==> src/rtl/dmem_arbiter.sv <==
// dmem_arbiter: shares the single data-BRAM port between the CPU MEM stage
// and an external master (UART loader / debug DMA). The CPU normally wins;
// a waiting external request is forced through after MAX_WAIT cycles, and a
// locked external sequence keeps the port (and the CPU stalled) until it ends.
module dmem_arbiter #(
    parameter int ADDR_W   = 32,
    parameter int DATA_W   = 32,
    parameter int MAX_WAIT = 8
) (
    input  logic                  clk,
    input  logic                  Rst,
    input  logic                  cpu_req,
    input  logic                  cpu_we,
    input  logic [DATA_W/8-1:0]   cpu_be,
    input  logic [ADDR_W-1:0]     cpu_addr,
    input  logic [DATA_W-1:0]     cpu_din,
    output logic                  cpu_stall,
    output logic [DATA_W-1:0]     cpu_dout,
    input  logic                  ext_req,
    input  logic                  ext_we,
    input  logic [DATA_W/8-1:0]   ext_be,
    input  logic [ADDR_W-1:0]     ext_addr,
    input  logic [DATA_W-1:0]     ext_din,
    input  logic                  ext_lock,
    output logic                  ext_gnt,
    output logic                  ext_rvalid,
    output logic [DATA_W-1:0]     ext_rdata,
    output logic                  mem_wea,
    output logic [DATA_W/8-1:0]   mem_en,
    output logic [ADDR_W-1:0]     mem_addr,
    output logic [DATA_W-1:0]     mem_din,
    input  logic [DATA_W-1:0]     mem_dout
);

    localparam logic [7:0] MaxWait = 8'(MAX_WAIT);

    typedef enum logic {
        CPU_OWN,
        EXT_OWN
    } state_e;

    state_e            state_q, state_d;
    logic [7:0]        waitCnt_q, waitCnt_d;
    logic              rvalid_q, rvalid_d;
    logic [DATA_W-1:0] rdata_q, rdata_d;
    logic              cpuGo;

    // Decide who owns the port this cycle; everything is held off while in reset.
    always_comb begin
        ext_gnt   = 1'b0;
        cpu_stall = 1'b0;
        if (Rst) begin
            unique case (state_q)
                CPU_OWN: begin
                    ext_gnt   = ext_req & (~cpu_req | (waitCnt_q == MaxWait));
                    cpu_stall = cpu_req & ext_gnt;
                end
                EXT_OWN: begin
                    ext_gnt   = ext_req;
                    cpu_stall = 1'b1;
                end
            endcase
        end
    end

    // A stalled CPU access is not performed, so it must not reach the BRAM write strobe
    // (this matters when a locked owner is idle and the mux falls back to the CPU side).
    assign cpuGo = Rst & cpu_req & ~cpu_stall;

    // Steer the selected requester onto the BRAM port; idle cycles never write.
    always_comb begin
        if (ext_gnt) begin
            mem_addr = ext_addr;
            mem_en   = ext_be;
            mem_din  = ext_din;
            mem_wea  = ext_we & ext_req;
        end else begin
            mem_addr = cpu_addr;
            mem_en   = cpu_be;
            mem_din  = cpu_din;
            mem_wea  = cpu_we & cpuGo;
        end
    end

    // Next-state logic: ownership transfer, starvation counter and read return.
    always_comb begin
        state_d = state_q;
        unique case (state_q)
            CPU_OWN: if (ext_gnt & ext_lock)  state_d = EXT_OWN;
            EXT_OWN: if (ext_gnt & ~ext_lock) state_d = CPU_OWN;
        endcase

        if (ext_gnt | ~ext_req) begin
            waitCnt_d = 8'd0;
        end else if (waitCnt_q < MaxWait) begin
            waitCnt_d = waitCnt_q + 8'd1;
        end else begin
            waitCnt_d = waitCnt_q;
        end

        rvalid_d = ext_gnt & ~ext_we;
        rdata_d  = rvalid_q ? mem_dout : rdata_q;
    end

    // Read data arrives from the BRAM in the rvalid cycle, so pass it straight
    // through then and keep the last returned word afterwards.
    assign ext_rvalid = rvalid_q;
    assign ext_rdata  = rvalid_q ? mem_dout : rdata_q;
    assign cpu_dout   = mem_dout;

    // State registers; reset hands the port back to the CPU and drops any pending read.
    always_ff @(posedge clk or negedge Rst) begin
        if (!Rst) begin
            state_q   <= CPU_OWN;
            waitCnt_q <= 8'd0;
            rvalid_q  <= 1'b0;
            rdata_q   <= '0;
        end else begin
            state_q   <= state_d;
            waitCnt_q <= waitCnt_d;
            rvalid_q  <= rvalid_d;
            rdata_q   <= rdata_d;
        end
    end

endmodule

==> config.mk <==
export PLATFORM = asap7
export DESIGN_NAME = dmem_arbiter
export DESIGN_NICKNAME = d
export VERILOG_FILES = /design/src/rtl/dmem_arbiter.sv
export SDC_FILE = /design/constraint.sdc
export NUM_CORES = 1
export LEC_CHECK = 0
export BUFFER_PORTS_ARGS = -buffer_cell BUFx2_ASAP7_75t_R
export CAP_MARGIN = 20
export CORE_ASPECT_RATIO = 0.8
export CORE_MARGIN = 1
export CORE_UTILIZATION = 42
export CORNER = TC
export CTS_BUF_LIST = BUFx4_ASAP7_75t_R BUFx8_ASAP7_75t_R BUFx16f_ASAP7_75t_R
export DETAILED_ROUTE_END_ITERATION = 10
export PLACE_DENSITY = 0.95
export SYNTH_ARGS = -nofsm -noshare
export SYNTH_HDL_FRONTEND = slang
export SYNTH_SLANG_ARGS = --single-unit
==> constraint.sdc <==
# times in ps, capacitances in fF
create_clock -name clk -period 330 [get_ports clk]
set_input_delay 49.5 -clock clk [delete_from_list [all_inputs] [get_ports clk]]
set_output_delay 49.5 -clock clk [all_outputs]
set_load 3 [all_outputs]
== Word level (Yosys, flattened, before mapping) ==
Index checks and enable logic that the tools add are counted.

* Register bits after elaboration: 42
* Output and inout bits: 136
* Word-level logic and storage cells: 39

* Reduce and logical (&&, ||, !) cells: 1
* Bitwise operators: 17
* Multiplexer cells: 14
* Eq/ne operators: 1
* Add/sub/neg operators: 1
* Order comparisons: 1

{| class="wikitable"
|+ Operators with widths
! kind !! count
|-
| $mux 32 || 3
|-
| $mux 8 || 2
|-
| $and 1x1->1 || 9
|-
| $add 8x1->8 const B || 1
|-
| $eq 8x4->1 const B || 1
|-
| $lt 8x4->1 const B || 1
|-
| $not 1->1 || 6
|-
| $pmux 1 s2 || 3
|-
| $mux 1 || 5
|-
| $mux 4 || 1
|-
| $or 1x1->1 || 2
|-
| $reduce_bool 2->1 || 1
|}

== Logic depth before layout (Yosys ltp) ==
Gate-level depths: netlist of the first run.

* Depth in word-level cells: 10
* Gate-level depth with buffers: 6
* Gate-level depth less buffers: 4

== Least setup slack after synthesis of the first run ==
OpenSTA, ideal clock, no wires.

* Path type: reg-to-output
* Start point: register waitCnt_q[6]
* End point: output port mem_wea
* Stages on the path, launching flop included: 7
* Slack: 34.9 ps
* Data arrival time: 245.6 ps
* Cells stage by stage: DFFASRHQNx1 AND4x2 AND5x2 OR2x2 BUFx6f BUFx6f AO22x2

* Longest elaborated chain between the ends: 10
* Elaborated cells on any way between the ends: 12
* Classes of those cells: eq/ne: 1; mux: 5; bitwise: 6

{| class="wikitable"
|+ Ends and longest elaborated chain
! element !! RTL line !! source
|-
| start: declaration || 43 || <nowiki>logic [7:0] waitCnt_q, waitCnt_d;</nowiki>
|-
| start signal: assignment || 120 || <nowiki>waitCnt_q <= waitCnt_d;</nowiki>
|-
| $eq 8x4->1 (*) || 55 || <nowiki>ext_gnt = ext_req & (~cpu_req | (waitCnt_q == MaxWait));</nowiki>
|-
| $or 1x1->1 (*) || 55 ||
|-
| $and 1x1->1 (*) || 55 ||
|-
| $and 1x1->1 || 56 || <nowiki>cpu_stall = cpu_req & ext_gnt;</nowiki>
|-
| $pmux 1 s2 || 53 || <nowiki>unique case (state_q)</nowiki>
|-
| $mux 1 || 52 || <nowiki>if (Rst) begin</nowiki>
|-
| $not 1->1 || 68 || <nowiki>assign cpuGo = Rst & cpu_req & ~cpu_stall;</nowiki>
|-
| $and 1x1->1 || 68 ||
|-
| $and 1x1->1 || 81 || <nowiki>mem_wea = cpu_we & cpuGo;</nowiki>
|-
| $mux 1 (*) || 72 || <nowiki>if (ext_gnt) begin</nowiki>
|-
| end: declaration || 28 || <nowiki>output logic mem_wea,</nowiki>
|}

Mark *: on every way between the ends. The rest lies on a longest branch, timed or not.

== Worst setup path after layout of the first run ==
* Start point: register waitCnt_q[5]
* End point: output port mem_addr[19]

* Longest elaborated chain between the ends: 6

{| class="wikitable"
|+ Ends and longest elaborated chain
! element !! RTL line !! source
|-
| $eq 8x4->1 || 55 ||
|-
| $or 1x1->1 || 55 ||
|-
| $and 1x1->1 || 55 ||
|-
| $pmux 1 s2 || 53 ||
|-
| $mux 1 || 52 ||
|-
| $mux 32 || 72 ||
|-
| end: declaration || 30 || <nowiki>output logic [ADDR_W-1:0] mem_addr,</nowiki>
|}

No other way between the ends.

==> flow_summary_export.csv, run 1 <==
group,metric,value,unit
place,place.gp.congestion,0.598,
setup_path,setup.worst_path.start,"waitCnt_q[5]",
cells_and_area,syn_to_final_growth,61.9,%
route,dr_total_vias,5102,
floorplan,dieArea,160,µm²
timing,min_period,373,ps
synthesis,synth_comb_area_leader,"compound AO/OA/AOI/OAI gates",
synthesis,synthArstFlopShare,100,%
floorplan,initial_core_util,42.5,%
floorplan,die_w,13.9,µm
status,outcome,"complete, but fails checks",
route,wl_m4,232,µm
synthesis,yosys-top-cells-area,"DFFASRHQNx1 (33%), AO22x2 (21%), AND3x1 (13%)",
job,cap_violations,0,
synthesis,ys_ff_latch,42,
status,violations,"negative setup slack",
global_route,grt_pass1_wl,2560,µm
setup_path,arrival,323,ps
synthesis,ys.warnings.count,1,
setup_path,slowest_stage,"DFFASRHQNx1",
synthesis,synth_most_common_cell,"AND3x1",
clock_network,clk_pin_slew_worst_paths,26,ps
synthesis,synth_adder_area_share,0,%
route,drt_iter0_drc,105,
setup_path,cp_cell_sequence,"AND4x2 > AND5x2 > OAI21x1 > BUFx6f > BUFx6f > AO22x2 > BUFx2",
synthesis,yosysSeqAreaShare,33.4,%
synthesis,synth_top_area_share,33.4,%
timing,skew,3.78,ps
hold_path,worstHoldStart,"mem_dout[30]",
setup_path,critPathMaxStageDelay,64,ps
timing,slew_violations,0,
timing,setup_viol,70,
clock_network,h-tree-depth,2,
timing,hold_viol,0,
route,m3_length,804,µm
global_route,grt_max_degree,72,
route,wl_m2,493,µm
route,via_per_inst,6.86,
global_route,grt_util_all_layers,12.5,%
cells_and_area,n_antenna_cell,0,
floorplan,fp.coreArea,112,µm²
cells_and_area,final_core_util,68.8,%
power_and_ir_drop,total_power,0.000581,W
power_and_ir_drop,p_leak,65.2,nW
cells_and_area,nets,848,
synthesis,yosysTopAreaCell,"DFFASRHQNx1",
synthesis,avgSynthCellArea,0.134,µm²
synthesis,synth-simple-area-share,23.2,%
power_and_ir_drop,irDropWorstVdd,3.36,mV
route,first_pass_iters,3,
clock_network,cts_sinks,42,
place,post-place-ws,6.01,ps
setup_path,r2r_slack,73,ps
timing,relSlewSlack,69.9,%
synthesis,syn_area,47.7,µm²
clock_network,clockBufferDepth,2,
synthesis,synth_compound_gate_area_share,29.6,%
clock_network,cts-buffers-inserted,5,
cells_and_area,n_fill_cell,480,
floorplan,num_rows,35,
route,drc,0,
timing,tns,-2783,ps
clock_network,tritoncts,"built",
synthesis,synthDistinctLibCells,22,
global_route,globalRoute.totalOverflow,0,
place,place_hpwl,1340,µm
hold_path,hold_path_end,"rdata_q[30]",
synthesis,synthTopCellsByCount,"AND3x1 (73), AO22x2 (69), BUFx2 (56)",
timing,finalWorstSetupSlack,-43.0,ps
route,wl,1740,µm
setup_path,reg2regPathDepth,7,
setup_path,crit_top_cell,"BUFx6f",
timing,rsz0062_at_grt,"yes",
synthesis,ys.flop_type,"DFFASRHQNx1",
setup_path,required,281,ps
synthesis,synth_cells,355,
place,numPortBuffers,310,
power_and_ir_drop,powerDensity,7520,nW/µm²
hold_path,hold_depth,3,
setup_path,setup.worst_path.class,"reg2out",
setup_path,crit_path_start_kind,"register",
timing,worst_pin_slew,96.3,ps
setup_path,worstReg2RegEnd,"ext_rvalid",
cells_and_area,final_area,77.2,µm²
setup_path,critPathMaxFanout,10,
floorplan,die_height,11.5,µm
timing,period_share,113,%
floorplan,ioPinCount,311,
setup_path,worstSetupEndpointType,"output port",
place,dpl-instance-area,69.7,µm²
hold_path,hp-class,"in2reg",
timing,fmax,2.68,GHz
route,post_drt_wl_per_cell,2.34,µm
route,ant_nets,0,
clock_network,insertion_delay,57,ps
setup_path,worstReg2RegStart,"waitCnt_q[5]",
global_route,grt_pass1_vias,5043,
clock_network,ctsRootBufferMaster,"BUFx4",
cells_and_area,drive_gt1_share,68.1,%
synthesis,synthXorXnorAreaFrac,0.672,%
## final cells by class
cell class	count	area, µm²	area share [%]
Sequential cell	42	15.9	20.6
Inverter	8	0.365	0.472
Timing Repair Buffer	341	30.6	39.6
Clock buffer	6	0.685	0.887
Tap cell	70	2.04	2.64
Clock inverter	2	0.146	0.189
Multi-Input combinational cell	233	25.6	33.2
Tie cell	42	1.84	2.38
## where the power goes
group / leakage, nW / total, W / switching [W] / internal [W]
clock: 0.989 / 0.0000903 / 0.0000505 / 0.0000398
combinational: 56.8 / 0.000314 / 0.000150 / 0.000164
sequential: 7.40 / 0.000176 / 0.0000139 / 0.000162
## registers in the layout, indices dropped and copies added, names as in the netlist
| signal | flops |
|---|---|
| state_q | 1 |
| rdata_q | 32 |
| waitCnt_q | 8 |
| ext_rvalid | 1 |
## worst max-delay path, delay by kind of cell (launching register included)
kind	cells	cell delay, ps
compound gates	2	41
flops	1	64
buf+inv	3	75
simple gates	2	82
## worst max-delay path by stage
stage / slack (ps) / end / cells after the start
after floorplan: 35 / mem_wea / 6
after global placement: 13 / mem_addr[28] / 6
after detailed placement: 6 / mem_addr[25] / 6
after CTS: -43 / mem_addr[11] / 7
after global routing: -50 / mem_addr[19] / 7
final: -43 / mem_addr[19] / 7
## per-stage QoR
stage | std cells | hold slack (ps)
floorplan | 396 | 28.3
global placement | 715 | 48.6
detailed placement | 715 | 48.3
CTS | 738 | 11.3
global route | 744 | 10.4
finish | 744 | 11.3
## kinds of logic after synthesis
| logic type | Yosys count |
|---|---|
| AO/OA/AOI/OAI | 108 |
| XOR/XNOR | 2 |
| buffers and inverters | 79 |
| flip-flops | 42 |
| other | 1 |
| AND/OR/NAND/NOR | 123 |
## cell usage in the layout (no fill, tap or decap), types with 4 or more instances in the layout
cell type    Yosys  routed
AND2x2           4       4
AND3x1          73      73
AO22x2          69      69
BUFx12f          0       4
BUFx2           56     258
BUFx3            7      17
BUFx4            0       5
BUFx6f           8      57
DFFASRHQNx1     42      42
INVx1            8       7
NAND2x1         34      34
NOR2x1           7       7
OA21x2          31      31
OAI21x1          5       5
TIEHIx1          1      42
## metal layers
| metal | up-vias | part of all wire (%) | global-route usage [%] |
|---|---|---|---|
| M5 | 0 | 12 | 8.26 |
| M4 | 233 | 13 | 5.97 |
| M2 | 2477 | 28 | 23.1 |
| M7 | - | 0 | 0 |
| M1 | 1838 | - | - |
| M6 | 0 | 0 | 0 |
| M3 | 554 | 46 | 24.5 |
## timing repair
action                                  4_1_cts  5_1_grt
endpoints found under the setup margin       73       70
resized for setup                           122        6
hold buffers                                  4        0
endpoints found under the hold margin         6        0
pin swaps                                     4        2
cloned                                        5        2
setup buffers                                 6        4
No activity file was read; power rests on OpenSTA's default activity.
==> run 2, diff against run 1 <==
Settings changed: CORE_ASPECT_RATIO 0.8 to 1.1, PLACE_DENSITY 0.95 to 0.84.
==> run 2 against run 1 <==
Effect of this change: the run still ends with negative setup slack unresolved; global-route usage decreased by 0.77 points; non-clock buffer count is 3 lower; worst setup slack improved by 3.1 ps; sequential cell count is the same; power shrank 1.4%; via count down 1.2%; critical path depth unchanged; sequential power hardly changed; highest routed layer unchanged.
==> flow_summary_export.csv, run 2 (synthesized netlist as in run 1, its figures left out) <==
group,metric,value,unit
status,outcome,"complete, but fails checks",
status,violations,"negative setup slack",
clock_network,clockBufferDepth,2,
cells_and_area,nets,845,
global_route,grt_max_degree,72,
route,via_per_inst,6.69,
cells_and_area,drive_gt1_share,68.0,%
timing,rsz0062_at_grt,"yes",
global_route,globalRoute.totalOverflow,0,
setup_path,setup.worst_path.class,"reg2out",
timing,period_share,112,%
clock_network,tritoncts,"built",
power_and_ir_drop,p_leak,65.1,nW
cells_and_area,reg_top3,"rdata_q x32, waitCnt_q x8",
setup_path,critPathMaxFanout,13,
global_route,grt_util_all_layers,11.7,%
timing,slew_violations,0,
cells_and_area,final_common_cell,"BUFx2",
clock_network,ctsRootBufferMaster,"BUFx4",
timing,min_period,370,ps
floorplan,num_rows,41,
cells_and_area,syn_to_final_growth,62.2,%
job,cap_violations,0,
route,wl_m2,509,µm
timing,relSlewSlack,67.2,%
cells_and_area,instances_no_fill,753,
floorplan,die_w,12.2,µm
power_and_ir_drop,irDropWorstVdd,4.50,mV
timing,finalWorstSetupSlack,-39.8,ps
floorplan,die_height,13.2,µm
route,drt_iter0_drc,173,
timing,skew,4.37,ps
timing,tns,-2499,ps
route,post_drt_wl_per_cell,2.25,µm
clock_network,h-tree-depth,2,
setup_path,worstReg2RegStart,"waitCnt_q[5]",
cells_and_area,final_cell_mix,"BUFx2 (264), AND3x1 (73), AO22x2 (69)",
route,wl,1690,µm
timing,hold_viol,0,
route,wl_m4,336,µm
route,highest_layer,"M5",
cells_and_area,largest_register,"rdata_q",
clock_network,cts_sinks,42,
clock_network,cts-buffers-inserted,5,
place,place.gp.congestion,0.665,
hold_path,hp-class,"in2async",
route,dr_total_vias,5040,
timing,worst_pin_slew,105,ps
power_and_ir_drop,powerDensity,7400,nW/µm²
setup_path,setup.worst_path.start,"waitCnt_q[5]",
place,dp_cells,730,
route,drc,0,
setup_path,worstSetupEndpointType,"output port",
place,place_hpwl,1310,µm
global_route,grt_pass1_vias,4776,
global_route,grt_pass1_wl,2450,µm
setup_path,required,281,ps
cells_and_area,n_fill_cell,494,
timing,fmax,2.70,GHz
clock_network,clk_pin_slew_worst_paths,26,ps
cells_and_area,n_antenna_cell,0,
setup_path,crit_path_start_kind,"register",
floorplan,fp.coreArea,112,µm²
timing,setup_viol,70,
route,m3_length,719,µm
floorplan,dieArea,160,µm²
setup_path,arrival,320,ps
clock_network,insertion_delay,58,ps
route,first_pass_iters,3,
setup_path,reg2regPathDepth,7,
cells_and_area,largest_register_ffs,32,
place,numPortBuffers,310,
route,ant_nets,0,
floorplan,initial_core_util,42.7,%
floorplan,ioPinCount,311,
==> run 2: cell count changes in the layout (fill, tap and decap cells not counted), sizes merged <==
cell     change
CKINVDC      +1
BUF          -4
==> run 2: worst max-delay path, cell delays in order, from the launching register on <==
cell and delay, ps:
DFFASRHQNx1 62, AND4x2 41, AND5x2 39, OAI21x1 18
BUFx6f 27, BUFx12f 20, AO22x2 30, BUFx6f 19
==> run 2: power by group <==
| group | leakage (nW) | switching, W | internal (W) |
|---|---|---|---|
| Combinational | 56.7 | 0.000148 | 0.000161 |
| Clock | 0.944 | 0.0000540 | 0.0000327 |
| Sequential | 7.40 | 0.0000134 | 0.000162 |
| Total | 65.1 | 0.000216 | 0.000356 |
==> run 2: what timing repair did <==
action,in CTS,in global routing
endpoints found under the hold margin,1,0
endpoints found under the setup margin,70,77
resized for setup,70,54
hold buffers,1,0
setup buffers,6,0
pin swaps,3,2
gates cloned,5,3
==> run 2: path summary, 6_finish.rpt <==
path                               end  slack [ps]
max reg2reg                 ext_rvalid          75
max                        mem_din[13]         -40
max in group asynchronous  rdata_q[12]         282
min in group clk           rdata_q[16]          12
min                        rdata_q[31]           9
min reg2reg                rdata_q[15]          54
==> run 2: cell type report <==
| cell class | instances | area, µm² | share of cell area, % |
|---|---|---|---|
| inverters | 8 | 0.365 | 0.471 |
| tie cells | 42 | 1.84 | 2.37 |
| multi-input cells | 233 | 25.6 | 33.1 |
| repair buffers | 338 | 30.2 | 39.1 |
| well taps | 82 | 2.39 | 3.09 |
| clock buffers | 5 | 0.510 | 0.660 |
| clock inverters | 3 | 0.496 | 0.641 |
| flip-flops and latches | 42 | 15.9 | 20.6 |
==> run 2: metrics by stage <==
| step | worst slack (ps) | hold WS (ps) | utilization (%) | power (W) | instance area [µm²] |
|---|---|---|---|---|---|
| 2_1_floorplan | 34.9 | 28.3 | - | 0.000356 | 49.5 |
| 3_3_place_gp | 6.83 | 53.8 | 62.8 | 0.000454 | 70.2 |
| 3_5_place_dp | 3.23 | 54.4 | 62.8 | 0.000457 | 70.2 |
| 4_1_cts | -39.0 | 9.85 | 67.2 | 0.000561 | 75.1 |
| 5_1_grt | -46.0 | 11.0 | 69.2 | 0.000590 | 77.4 |
| 6_report | -39.8 | 9.46 | 69.2 | 0.000572 | 77.4 |
==> run 2: layer usage <==
layer	track usage (%)	vias to the layer above
M1	-	1832
M2	22.3	2524
M3	21.1	534
M4	10.1	150
M5	5.01	0
M6	0	0
M7	0	-
